## src/rtl/pong_pkg.sv

```systemverilog
// pong_pkg: shared timing defaults and the one-hot ball state type for the Pong datapath.
package pong_pkg;
  localparam int PRESCALE_DEF   = 50000;
  localparam int MAX_PERIOD_DEF = 16;
  localparam int MIN_PERIOD_DEF = 4;
  localparam int STEP_DEF       = 2;
  typedef enum logic [5:0] {
    INIT   = 6'b000001,
    MOVE_R = 6'b000010,
    END_R  = 6'b000100,
    MOVE_L = 6'b001000,
    END_L  = 6'b010000,
    DONE   = 6'b100000
  } state_t;
endpackage

```

## src/rtl/pong_prescaler.sv

```systemverilog
// pong_prescaler: divide-by-PRESCALE time base; unit_o marks the last clock of each unit.
module pong_prescaler
  import pong_pkg::*;
#(
  parameter int PRESCALE = PRESCALE_DEF
) (
  input  logic clk,
  input  logic rst_n,
  input  logic clr_i,
  output logic unit_o
);
  localparam int W = $clog2(PRESCALE);
  logic [W-1:0] pcnt_q, pcnt_d;
  assign unit_o = pcnt_q == W'(PRESCALE - 1);
  always_comb pcnt_d = (clr_i || unit_o) ? '0 : pcnt_q + W'(1);
  always_ff @(posedge clk or negedge rst_n)
    if (!rst_n) pcnt_q <= '0;
    else pcnt_q <= pcnt_d;
endmodule

```

## src/rtl/pong_timer.sv

```systemverilog
// pong_timer: game-speed timer producing TICK every PRESCALE*PERIOD clocks; MAXTIME/SETTIME restart it.
// Define PONG_SPEEDUP_EN to let SETTIME shorten PERIOD by STEP down to MIN_PERIOD.
module pong_timer
  import pong_pkg::*;
#(
  parameter int PRESCALE   = PRESCALE_DEF,
  parameter int MAX_PERIOD = MAX_PERIOD_DEF,
  parameter int MIN_PERIOD = MIN_PERIOD_DEF,
  parameter int STEP       = STEP_DEF,
  localparam int PW        = $clog2(MAX_PERIOD + 1)
) (
  input  logic          CLK,
  input  logic          CLRN,
  input  logic          MAXTIME,
  input  logic          SETTIME,
  output logic          TICK,
  output logic [PW-1:0] PERIOD
);
  logic restart, unit, wrap, tick_q, tick_d;
  logic [PW-1:0] ucnt_q, ucnt_d, period_q, period_d;
  if (PRESCALE < 2 || MIN_PERIOD < 1 || STEP < 1 || MAX_PERIOD < MIN_PERIOD) begin : g_bad_params
    $error("pong_timer: illegal parameter combination");
  end
  assign restart = MAXTIME | SETTIME;
  pong_prescaler #(.PRESCALE(PRESCALE)) u_pre (
    .clk   (CLK),
    .rst_n (CLRN),
    .clr_i (restart),
    .unit_o(unit)
  );
  assign wrap = unit && ucnt_q == period_q - PW'(1);
  always_comb begin
    ucnt_d = (restart || wrap) ? '0 : unit ? ucnt_q + PW'(1) : ucnt_q;
    tick_d = !restart && wrap;
  end
`ifdef PONG_SPEEDUP_EN
  // Widened compare so MIN_PERIOD+STEP never wraps against a small period.
  localparam logic [PW:0] THR = (PW + 1)'(MIN_PERIOD + STEP);
  always_comb
    period_d = MAXTIME ? PW'(MAX_PERIOD)
             : !SETTIME ? period_q
             : ({1'b0, period_q} >= THR) ? period_q - PW'(STEP)
             : PW'(MIN_PERIOD);
`else
  assign period_d = PW'(MAX_PERIOD);
`endif
  always_ff @(posedge CLK or negedge CLRN)
    if (!CLRN) begin
      tick_q   <= 1'b0;
      ucnt_q   <= '0;
      period_q <= PW'(MAX_PERIOD);
    end else begin
      tick_q   <= tick_d;
      ucnt_q   <= ucnt_d;
      period_q <= period_d;
    end
  assign TICK   = tick_q;
  assign PERIOD = period_q;
endmodule
```

## config.mk

```make
export PLATFORM = asap7
export DESIGN_NAME = pong_timer
export DESIGN_NICKNAME = d
export VERILOG_FILES = /design/src/rtl/pong_pkg.sv /design/src/rtl/pong_prescaler.sv /design/src/rtl/pong_timer.sv
export SDC_FILE = /design/constraint.sdc
export NUM_CORES = 1
export LEC_CHECK = 0
export BUFFER_PORTS_ARGS = -buffer_cell BUFx4_ASAP7_75t_R
export CAP_MARGIN = 15
export CORE_ASPECT_RATIO = 0.7
export CORE_MARGIN = 2
export CORE_UTILIZATION = 63
export CORNER = BC
export DETAILED_ROUTE_END_ITERATION = 6
export PLACE_DENSITY = 0.95
export SETUP_SLACK_MARGIN = 2.0
export SLEW_MARGIN = 10
export SYNTH_ARGS = -nofsm -noshare
export SYNTH_HDL_FRONTEND = slang
export SYNTH_SLANG_ARGS = --single-unit
```

## constraint.sdc

```tcl
# times in ps, capacitances in fF
create_clock -name CLK -period 515 [get_ports CLK]
set_input_delay 51.5 -clock CLK [delete_from_list [all_inputs] [get_ports CLK]]
set_output_delay 51.5 -clock CLK [all_outputs]
set_load 10 [all_outputs]
```

# --- After elaboration in Yosys (flattened, before gate mapping) ---
# Index checks and enable logic that the tools add are counted.
word_totals:
  inputBits: 4
  elab_cells: 17
  reg_bits: 22
op_classes:
  add_sub_neg: 2
  eq_ne: 2
  reduce_logical: 6
  bitwise_logic: 1
  mux: 3
op_table:
  columns: ["op", "count"]
  rows:
  - ["$add A16 B1 Y16 const B", 1]
  - ["$eq A16 B16 Y1 const B", 1]
  - ["$mux W16", 1]
  - ["$mux W5", 2]
  - ["$add A5 B1 Y5 const B", 1]
  - ["$eq A5 B4 Y1 const B", 1]
  - ["$logic_and A1 B1 Y1", 2]
  - ["$logic_or A1 B1 Y1", 2]
  - ["$reduce_bool A2 Y1", 1]
  - ["$logic_not A1 Y1", 1]
  - ["$or A1 B1 Y1", 1]

# --- Longest topological paths before layout ---
# Gate-level depths: netlist (run 1).
logic_depth:
  depth_word: 4
  ltp_mapped: 6

# --- Hierarchy ---
# Synthesis (run 1) repeated with hierarchy kept, for this count alone.
hier_totals:
  hier_cells: 112
  area_unflattened_um2: 16.927
modules_own_cells:
  columns: ["mod", "seq_area_each_um2", "n_inst", "area_each_um2", "cells_each"]
  rows:
  - ["pong_prescaler", 6.065, 1, 12.189, 78]
  - ["pong_timer", 2.274, 1, 4.738, 34]

# --- Least setup slack after synthesis (run 1) ---
# OpenSTA, ideal clock, no wires.
synth_path:
  path_type: "register to register"
  start: "reg u_pre.pcnt_q[1]"
  end: "reg u_pre.pcnt_q[15]"
  required_ps: 500.5
  t_arrival_ps: 202.3
  stages_incl_launch_ff: 6
  setup_ps: 14.5
  synth_period_minus_slack_ps: 216.8
  path_slack_ps: 298.2
  cell_sequence: "DFFASRHQNx1 > OR5x1 > OR3x1 > OR4x1 > XOR2x2 > AND2x4"
synth_between:
  elab_chain_len: 3
  elab_cells_between_ends: 4
  classes_between: "add/sub (1); eq/ne (1); mux (1); reduce/logical (1)"
synth_lines:
  columns: ["element", "line", "text"]
  rows:
  - ["from (decl)", "pong_prescaler.sv:13", "logic [W-1:0] pcnt_q, pcnt_d;"]
  - ["from (signal assigned)", "pong_prescaler.sv:18", "else pcnt_q <= pcnt_d;"]
  - ["branches (longest 2 deep; another with $add A16 B1 Y16)", null, null]
  - ["$mux W16 (*)", "pong_prescaler.sv:15", "always_comb pcnt_d = (clr_i || unit_o) ? '0 : pcnt_q + W'(1);"]
  - ["net u_pre.pcnt_d[15]", "pong_prescaler.sv:13", null]
# Mark *: on every way through the listed nets, which the timed path passes.
# A chain may end at the register's enable or synchronous reset.

# --- Final worst setup path (run 1) ---
layout_path:
  start: "reg u_pre.pcnt_q[0]"
  end: "reg u_pre.pcnt_q[15]"
# Same word-level chain as after synthesis.

==> out/metrics.cfg, run 1 <==
[placed_design]
placedCellCount=156
dpl_worst_slack_ps=287
place_hpwl_um=196
routabilityCongestion=0.490
port_buffers=4

[timing]
max_slew.worst_pin.slew_ps=50.9
part_of_the_cycle_the_worst_path_needs_pct=45.6
unrepaired_setup_endpoints_after_global_routing=no
worst_hold_slack_ps=18.1
slew-limit-headroom_pct=84.1
report.final.hold_viol_count=0
setup_slack_ps=280
slew_viol_final=0
worst_clock_skew_ps=3.44
crit_path_time_final_ps=235
timing.setup.tns_ps=0
max_clock_freq_mhz=4250
report.final.setup_viol=0

[run]
max-cap-violations=0

[logic_synthesis]
yosys_register_bits=22
synth.top_cell.area_share_pct=52.1
netlist-cell-type-count=22
netlist_top_cells_area=DFFASRHQNx1 52%, NAND2x1 7.1%, AND3x2 5.1%, OR4x1 4.5%, XOR2x2 4.0%
seq_area_frac_synth_pct=52.1
post-synth-top-count-cell=DFFASRHQNx1
syn_area_per_cell_sq_um=0.155
mapped_cell_area_sq_um=16.0
synth.largest_area_cell=DFFASRHQNx1
asyncSetResetFlopFracSynth_pct=100
synth_ff_type=DFFASRHQNx1
most_frequent_cells_after_synthesis=22 x DFFASRHQNx1, 13 x NAND2x1, 8 x AND3x2
synth_cells=103
yosysWarnings=1

[global_route]
groute.usage.overall_pct=4.08
grt_first_pass_wirelength_um=434
first_global_vias=961
gr-total-overflow=0
grt_start_max_net_pins=23

[critical_path]
criticalPathCategory=reg2reg
regToRegEndpoint=u_pre.pcnt_q[15]
critical_path.startpoint_type=flop
end_kind=flop
critical_path_arrival_ps=258
r2r_slack_ps=280
critPathRequiredTime_ps=538
rr_startpoint=u_pre.pcnt_q[0]
worstPathMaxFanout=7
r2r.worst_path.cells=5

[run_status]
status=finished, final reports clean

[power_and_ir_drop]
vdd.ir_drop.worst_mv=1.19
post-layout-total-power_mw=0.0802
switching_power_mw=0.0268
power-per-cell-area_mw_per_mm2=4390
combinational_cell_fraction_of_total_power_pct=10.9
power_leakage_nw=7.67
power.internal_mw=0.0534
seqPwrFrac_pct=44.5
pwr-share-clk_pct=44.6
power_switching_share_pct=33.4

[route]
detailroute.via_count=971
post_detailed_route_via_to_cell_ratio=6.07
dr.pass1.iters=2
drt_drc_violations_left=0
routedWlPerCell_um=1.59
drtIter0Drc=28
detail_route.wirelength_um=254
drt.antenna.violating_nets=0

[clock_network]
cts_hold_repair.buffers=0
cts.root.buffer_cell=BUFx2
tritoncts_clock_tree=built
cts-buffers-inserted=3
htree_levels=1
clk-insertion-delay-late_ps=35
max-clock-path-buffers=2
post-cts-setup-buffers=0
clkSinkCount=22
worst_setup_hold_path_clk_slew_ps=27
ctsResizeCount=0

[die]
boundaryPins=10
initial_utilization_pct=66.5
dieWidth_um=10.0
floorplan.core_area_sq_um=24.1
die_y_um=8.22
placementRows=15
fp.dieArea_sq_um=82.4

[min_path]
timing.hold.worst.class=in2async

[final_layout]
post_route_cells_drive_above_1_share_pct=25.4
layout.nets=135
fillCellCount=134
antenna-diode-count=0
finish.cell_count_without_fillers=160
synthToLayoutAreaGrowth_pct=14.1

## cell usage in the layout (no fill, tap or decap), types with 3 or more instances in the layout
master       count
BUFx4            4
OAI21x1          3
AND3x1           7
OR3x1            7
INVx1            7
AND3x2           8
BUFx2            3
NAND2x1         13
OR2x2            4
AND2x4           3
XOR2x2           4
DFFASRHQNx1     22
OR4x1            7
TIELOx1          4
TIEHIx1         23
## final cells by class
type                    count  area, sq um  share of cell area [%]
inverters                   7        0.306                    1.68
repair buffers              4        0.408                    2.23
tie cells                  27         1.18                    6.46
flip-flops and latches     22         8.34                    45.7
multi-input cells          66         6.77                    37.0
well taps                  30        0.875                    4.79
clock buffers               4        0.394                    2.15
## power by group through the flow
stage	logic (mW)	registers, mW	clock network [mW]
after floorplan	0.00758	0.0368	0
after global placement	0.00853	0.0368	0
after detailed placement	0.00858	0.0369	0
after CTS	0.00859	0.0357	0.0365
after global routing	0.00918	0.0357	0.0384
final	0.00874	0.0357	0.0358
## metrics by stage
step | util (%) | cell area, sq um
2_1_floorplan | - | 17.1
3_3_place_gp | 74.3 | 17.9
3_5_place_dp | 74.3 | 17.9
4_1_cts | 75.9 | 18.3
5_1_grt | 75.9 | 18.3
6_report | 75.9 | 18.3
## flip-flops by register name, summed over array words and instances (netlist names)
register      cells
ucnt_q            5
TICK              1
u_pre.pcnt_q     16
## worst max-delay path, cell delays in order (launching register included)
cell         delay (ps)
DFFASRHQNx1          61
OR5x1                50
OR3x1                36
OR4x1                33
XOR2x2               27
AND2x4               13
## logic make-up after synthesis
logic type	Yosys count	share of synthesized area [%]
AOI/OAI and AO/OA	5	3.64
buffers and inverters	13	5.10
DFF	22	52.1
xor gates and xnor gates	5	5.01
and+or+nand+nor	56	33.6
other	2	0.546
## per-layer routing
layer / global-route usage (%) / up-vias / wire (um)
M7: 0 / - / 0
M6: 0 / 0 / 0
M5: 1.28 / 0 / 8
M4: 2.22 / 9 / 28
M3: 8.16 / 58 / 127
M2: 8.27 / 532 / 90
M1: - / 372 / -
## worst max path at each step
stage,start,slack (ps),end,depth (start not counted)
floorplan,u_pre.pcnt_q[1],298,u_pre.pcnt_q[15],5
global placement,u_pre.pcnt_q[0],293,u_pre.pcnt_q[15],5
detailed placement,u_pre.pcnt_q[0],287,u_pre.pcnt_q[15],5
CTS,u_pre.pcnt_q[0],283,u_pre.pcnt_q[15],5
global route,u_pre.pcnt_q[0],277,u_pre.pcnt_q[15],5
finish,u_pre.pcnt_q[0],280,u_pre.pcnt_q[15],5
(Power assumes the default switching activity.)
==> run 2: changes to the inputs <==
--- a/config.mk
+++ b/config.mk
@@ -9,10 +9,10 @@
 export CAP_MARGIN = 15
 export CORE_ASPECT_RATIO = 0.7
 export CORE_MARGIN = 2
-export CORE_UTILIZATION = 63
+export CORE_UTILIZATION = 52
 export CORNER = BC
 export DETAILED_ROUTE_END_ITERATION = 6
-export PLACE_DENSITY = 0.95
+export PLACE_DENSITY = 0.86
 export SETUP_SLACK_MARGIN = 2.0
 export SLEW_MARGIN = 10
 export SYNTH_ARGS = -nofsm -noshare
==> constraint.sdc (replaced) <==
# times in ps, capacitances in fF
create_clock -name CLK -period 190 [get_ports CLK]
set_input_delay 19 -clock CLK [delete_from_list [all_inputs] [get_ports CLK]]
set_output_delay 19 -clock CLK [all_outputs]
set_load 10 [all_outputs]
==> run 2 against run 1 <==
  * The flow now finishes with violations (setup timing)
  * Sequential share of layout area fell by 4.3 points
  * Via count rose by 12%
  * Clock-buffer cell count did not move
  * Cell area rose by 10%
  * Combinational power rose to 3.1 times the previous value
  * Register-to-register slack got worse by 290 ps
  * Die area rose by 12%
  * Largest cell class unchanged
==> out/metrics.cfg, run 2 (synthesis results as in run 1) <==
[run_status]
status=finished, violations left
failed_checks=setup timing

[placed_design]
routabilityCongestion=0.537  ; +9.5%
place_hpwl_um=210  ; +7.5%
port_buffers=4  ; unchanged

[route]
detailroute.via_count=1091  ; +12%
drt.antenna.violating_nets=0  ; unchanged
routedWlPerCell_um=1.54  ; -3.1%
detail_route.wirelength_um=280  ; +10%
drt_drc_violations_left=0  ; unchanged
m2Wirelength_um=103  ; +14%
dr_wl_m3_um=140  ; +10%
route.m4.wl_um=29  ; +3.6%
dr.pass1.iters=2  ; unchanged
drtIter0Drc=46  ; +64%
top_signal_layer_used=M5
post_detailed_route_via_to_cell_ratio=5.99  ; -1.2%

[global_route]
gr-total-overflow=0  ; unchanged
first_global_vias=1033  ; +7.5%
grt_start_max_net_pins=23  ; unchanged
groute.usage.overall_pct=3.91  ; -0.16 points
grt_first_pass_wirelength_um=473  ; +9.0%

[timing]
worst_clock_skew_ps=2.76  ; -0.687 ps
timing.setup.tns_ps=-57.5  ; -57.5 ps
report.final.setup_viol=8  ; +8
max_slew.worst_pin.slew_ps=69.0  ; +18.1 ps
part_of_the_cycle_the_worst_path_needs_pct=106  ; +60 points
slew-limit-headroom_pct=78.4  ; -5.7 points
setup_slack_ps=-11.5  ; -291 ps
worst_hold_slack_ps=16.7  ; -1.39 ps
report.final.hold_viol_count=0  ; unchanged
unrepaired_setup_endpoints_after_global_routing=yes
crit_path_time_final_ps=202  ; -33.5 ps
slew_viol_final=0  ; unchanged
max_clock_freq_mhz=4960  ; +17%

[die]
fp.dieArea_sq_um=91.9  ; +12%
floorplan.core_area_sq_um=28.2  ; +17%
dieWidth_um=10.6  ; +6.0%
boundaryPins=10  ; unchanged
die_y_um=8.64  ; +5.2%
placementRows=16  ; +1
initial_utilization_pct=56.7  ; -9.8 points

[final_layout]
top_register=u_pre.pcnt_q
layout.cells.most_common_list=23 x TIEHIx1, 22 x DFFASRHQNx1, 17 x BUFx3
layout.nets=155  ; +15%
antenna-diode-count=0  ; unchanged
final_common_cell=TIEHIx1
final_core_utilization_pct=71.4  ; -4.5 points
largest_register_ffs=16  ; unchanged
synthToLayoutAreaGrowth_pct=26.0
post_route_cells_drive_above_1_share_pct=36.0  ; +11 points

[power_and_ir_drop]
vdd.ir_drop.worst_mv=3.31  ; +180%
power-per-cell-area_mw_per_mm2=11000  ; +150%
power_leakage_nw=10.7  ; +39%
post-layout-total-power_mw=0.221  ; +180%

[clock_network]
max-clock-path-buffers=2  ; unchanged
cts.root.buffer_cell=BUFx2
clk-insertion-delay-late_ps=35  ; about the same
worst_setup_hold_path_clk_slew_ps=27  ; about the same
htree_levels=1  ; unchanged
clkSinkCount=22  ; unchanged
tritoncts_clock_tree=built
cts-buffers-inserted=3  ; unchanged

[critical_path]
r2r_slack_ps=-12  ; -291 ps
end_kind=flop
critical_path.slowest_cell=DFFASRHQNx1
critical_path_arrival_ps=225  ; -33 ps
worstPathMaxFanout=3  ; -4
critPathRequiredTime_ps=214  ; -324 ps
worstPathCellList=OR5x1 -> OR3x1 -> OR4x1 -> XOR2x2 -> AND2x4
criticalPathCategory=reg2reg
critical_path.startpoint_type=flop
critPathMaxStageDelay_ps=50  ; -11 ps

[run]
max-cap-violations=0  ; unchanged

[min_path]
timing.hold.worst.class=in2async

==> run 2: worst max-delay path, delay by kind of cell, from the launching register on <==
family / cells / cell delay (ps)
simple gates: 4 / 113
xor+xnor: 1 / 26
flops: 1 / 50
==> run 2: final cells by class <==
cell class,instances,area (sq um)
Inverter,7,0.306
Timing Repair Buffer,24,2.19
Sequential cell,22,8.34
Fill cell,155,8.06
Clock buffer,4,0.394
Tie cell,27,1.18
Tap cell,32,0.933
Multi-Input combinational cell,66,6.82
==> run 2: routing by layer <==
metal	track usage [%]	up-vias
M1	-	412
M2	8.63	601
M3	7.65	68
M4	2.08	10
M5	0.715	0
M6	0	0
M7	0	-
==> run 2: power by group <==
part	switching, mW	total, mW	internal [mW]
logic	0.0208	0.0272	0.00646
registers	0.000617	0.0958	0.0952
clock network	0.0528	0.0980	0.0452
total	0.0742	0.221	0.147
==> run 2: final timing paths <==
kind | end | cells after the start | from
max | u_pre.pcnt_q[15] | 5 | u_pre.pcnt_q[3]
min | ucnt_q[4] | 3 | CLRN
max reg2reg | u_pre.pcnt_q[15] | 5 | u_pre.pcnt_q[3]
min reg2reg | TICK | 1 | ucnt_q[4]
max in group asynchronous | u_pre.pcnt_q[5] | 3 | CLRN
min in group CLK | ucnt_q[0] | 3 | SETTIME
==> run 2: through the flow <==
step                      area (sq um)  std cells  worst slack [ps]
after floorplan                   17.1        128             -22.4
after global placement            19.2        172             -6.45
after detailed placement          19.2        172             -9.71
after CTS                         20.0        182             -11.0
after global routing              20.2        182             -16.1
final                             20.2        182             -11.5
==> run 2: what timing repair did <==
action	CTS	global route
hold buffers	2	0
setup buffers	4	1
endpoints found under the setup margin	8	19
resized for setup	0	2
pin swaps	6	10
endpoints found under the hold margin	22	0
==> run 3: changes to the inputs <==
--- a/config.mk
+++ b/config.mk
@@ -18,3 +18,4 @@
 export SYNTH_ARGS = -nofsm -noshare
 export SYNTH_HDL_FRONTEND = slang
 export SYNTH_SLANG_ARGS = --single-unit
+export TNS_END_PERCENT = 1
==> run 3 against run 2 <==
  * The run still ends with setup timing unresolved
  * Final cell count is 1.1% lower
  * Global-route usage hardly changed
  * Wire length stayed put
  * Clock power is 0.8% lower
  * Combinational power is 2% lower
  * Largest power group unchanged
  * Critical path depth stayed put
  * Hold slack hardly changed
==> out/metrics.cfg, run 3 (synthesis results as in run 1) <==
[run_status]
status=finished, violations left
failed_checks=setup timing

[timing]
unrepaired_setup_endpoints_after_global_routing=yes
report.final.setup_viol=16  ; +8
timing.setup.tns_ps=-68.7  ; -11.2 ps
setup_slack_ps=-13.2  ; -1.69 ps
worst_clock_skew_ps=2.91  ; +0.149 ps
max_clock_freq_mhz=4920  ; -0.83%
slew-limit-headroom_pct=77.8  ; -0.66 points
worst_hold_slack_ps=16.7  ; +0.0302 ps
max_slew.worst_pin.slew_ps=71.1  ; +2.12 ps
report.final.hold_viol_count=0  ; unchanged
slew_viol_final=0  ; unchanged
part_of_the_cycle_the_worst_path_needs_pct=107  ; +0.89 points
crit_path_time_final_ps=203  ; +1.69 ps

[critical_path]
critPathRequiredTime_ps=215  ; +2 ps
critical_path.startpoint_type=flop
critical_path.slowest_cell=DFFASRHQNx1
worstPathBufferInverterCount=0  ; unchanged
critPathMaxStageDelay_ps=50  ; about the same
criticalPathCategory=reg2reg
end_kind=flop
worstPathMaxFanout=3  ; unchanged
crit_path_frequent_cell=OR4x1
critical_path_arrival_ps=228  ; +3 ps
worstPathCellList=OR4x1 -> OR4x1 -> OR5x1 -> XOR2x2 -> AND2x2
critPathTopFamily=simple AND/OR/NAND/NOR gates

[final_layout]
synthToLayoutAreaGrowth_pct=24.5
top_register=u_pre.pcnt_q
antenna-diode-count=0  ; unchanged
final_common_cell=TIEHIx1
fillCellCount=127  ; -18%
post_route_cells_drive_above_1_share_pct=34.5  ; -1.5 points
layout.nets=153  ; -1.3%
layout.cells.most_common_list=23 x TIEHIx1, 22 x DFFASRHQNx1, 15 x BUFx3
largest_register_ffs=16  ; unchanged
final_core_utilization_pct=70.6  ; -0.83 points

[global_route]
grt_use_m2_pct=8.41  ; -0.22 points
grt_use_m3_pct=7.45  ; -0.20 points
grt_start_max_net_pins=23  ; unchanged
gr-usage-m4_pct=1.95  ; -0.13 points
groute.usage.overall_pct=3.91  ; -0.0065 points
grt_most_used_layer=M2
gr-total-overflow=0  ; unchanged
grt_first_pass_wirelength_um=465  ; -1.7%
first_global_vias=1040  ; +0.68%

[power_and_ir_drop]
power-per-cell-area_mw_per_mm2=11000  ; +0.59%
power_leakage_nw=10.3  ; -2.9%
combinational_cell_fraction_of_total_power_pct=12.1  ; -0.2 points
pwr-share-clk_pct=44.2  ; about the same
switching_power_mw=0.0735  ; -0.95%
power_switching_share_pct=33.4  ; -0.13 points
post-layout-total-power_mw=0.220  ; -0.57%
vdd.ir_drop.worst_mv=2.72  ; -18%
power.internal_mw=0.146  ; -0.38%
seqPwrFrac_pct=43.6  ; +0.2 points

[clock_network]
htree_levels=1  ; unchanged
tritoncts_clock_tree=built
max-clock-path-buffers=2  ; unchanged
cts.root.buffer_cell=BUFx2
cts-buffers-inserted=3  ; unchanged
clk-insertion-delay-late_ps=35  ; about the same
clkSinkCount=22  ; unchanged
worst_setup_hold_path_clk_slew_ps=27  ; about the same

[route]
dr.pass1.iters=2  ; unchanged
drt_drc_violations_left=0  ; unchanged
detail_route.wirelength_um=280  ; unchanged
drt.antenna.violating_nets=0  ; unchanged
routedWlPerCell_um=1.56  ; +1.1%
drtIter0Drc=41  ; -11%
post_detailed_route_via_to_cell_ratio=5.98  ; -0.19%
detailroute.via_count=1077  ; -1.3%

[die]
placementRows=16  ; unchanged
die_y_um=8.64  ; unchanged
initial_utilization_pct=56.7  ; unchanged
boundaryPins=10  ; unchanged
floorplan.core_area_sq_um=28.2  ; unchanged
fp.dieArea_sq_um=91.9  ; unchanged
dieWidth_um=10.6  ; unchanged

[placed_design]
dpl_worst_slack_ps=-12.9  ; -3.19 ps
place_hpwl_um=215  ; +2.0%
port_buffers=4  ; unchanged
routabilityCongestion=0.545  ; +1.5%

[run]
max-cap-violations=0  ; unchanged

[min_path]
timing.hold.worst.class=in2async

run 3: layout make-up:
class / count / area (sq um) / area share, %
clock buffer: 4 / 0.394 / 1.98
inverter: 7 / 0.306 / 1.54
multi-input combinational: 66 / 6.77 / 33.9
sequential: 22 / 8.34 / 41.8
tap: 32 / 0.933 / 4.68
tie: 27 / 1.18 / 5.93
timing repair buffer: 22 / 2.01 / 10.1
run 3: worst paths after layout:
kind | startpoint | end | slack (ps) | cells after the start
worst max-delay path | u_pre.pcnt_q[0] | ucnt_q[2] | -13 | 5
worst min-delay path | CLRN | ucnt_q[0] | 17 | 3
worst max register to register | u_pre.pcnt_q[0] | ucnt_q[2] | -13 | 5
worst min register to register | ucnt_q[4] | TICK | 42 | 1
max in group asynchronous | CLRN | u_pre.pcnt_q[6] | 155 | 3
min in group CLK | SETTIME | u_pre.pcnt_q[1] | 19 | 3
run 3: timing repair:
item	in CTS	in global routing
setup endpoints to repair	16	18
pin swaps	9	2
setup buffers	1	0
cloned	0	0
hold buffers	2	0
endpoints found under the hold margin	22	0
gates resized for setup	0	0
run 3: worst reg2reg max path: stages (launching register included):
cell         delay [ps]
DFFASRHQNx1          50
OR4x1                33
OR4x1                33
OR5x1                38
XOR2x2               26
AND2x2               14
run 3: stage by stage:
step	area, sq um	cells
3_3_place_gp	19.3	173
4_1_cts	19.9	180
3_5_place_dp	19.3	173
5_1_grt	19.9	180
2_1_floorplan	17.1	128
6_report	19.9	180
run 3: routing by layer:
layer | up-vias | routed length, um
M2 | 596 | 102
M6 | 0 | 0
M4 | 11 | 29
M7 | - | 0
M1 | 408 | -
M5 | 0 | 11
M3 | 62 | 136
run 3: power groups by stage:
stage / sequential, mW / combinational, mW / clock [mW]
after floorplan: 0.0998 / 0.0205 / 0
final: 0.0959 / 0.0267 / 0.0972
after CTS: 0.0959 / 0.0260 / 0.0975
after global routing: 0.0959 / 0.0279 / 0.104
after global placement: 0.0991 / 0.0251 / 0
after detailed placement: 0.0992 / 0.0252 / 0
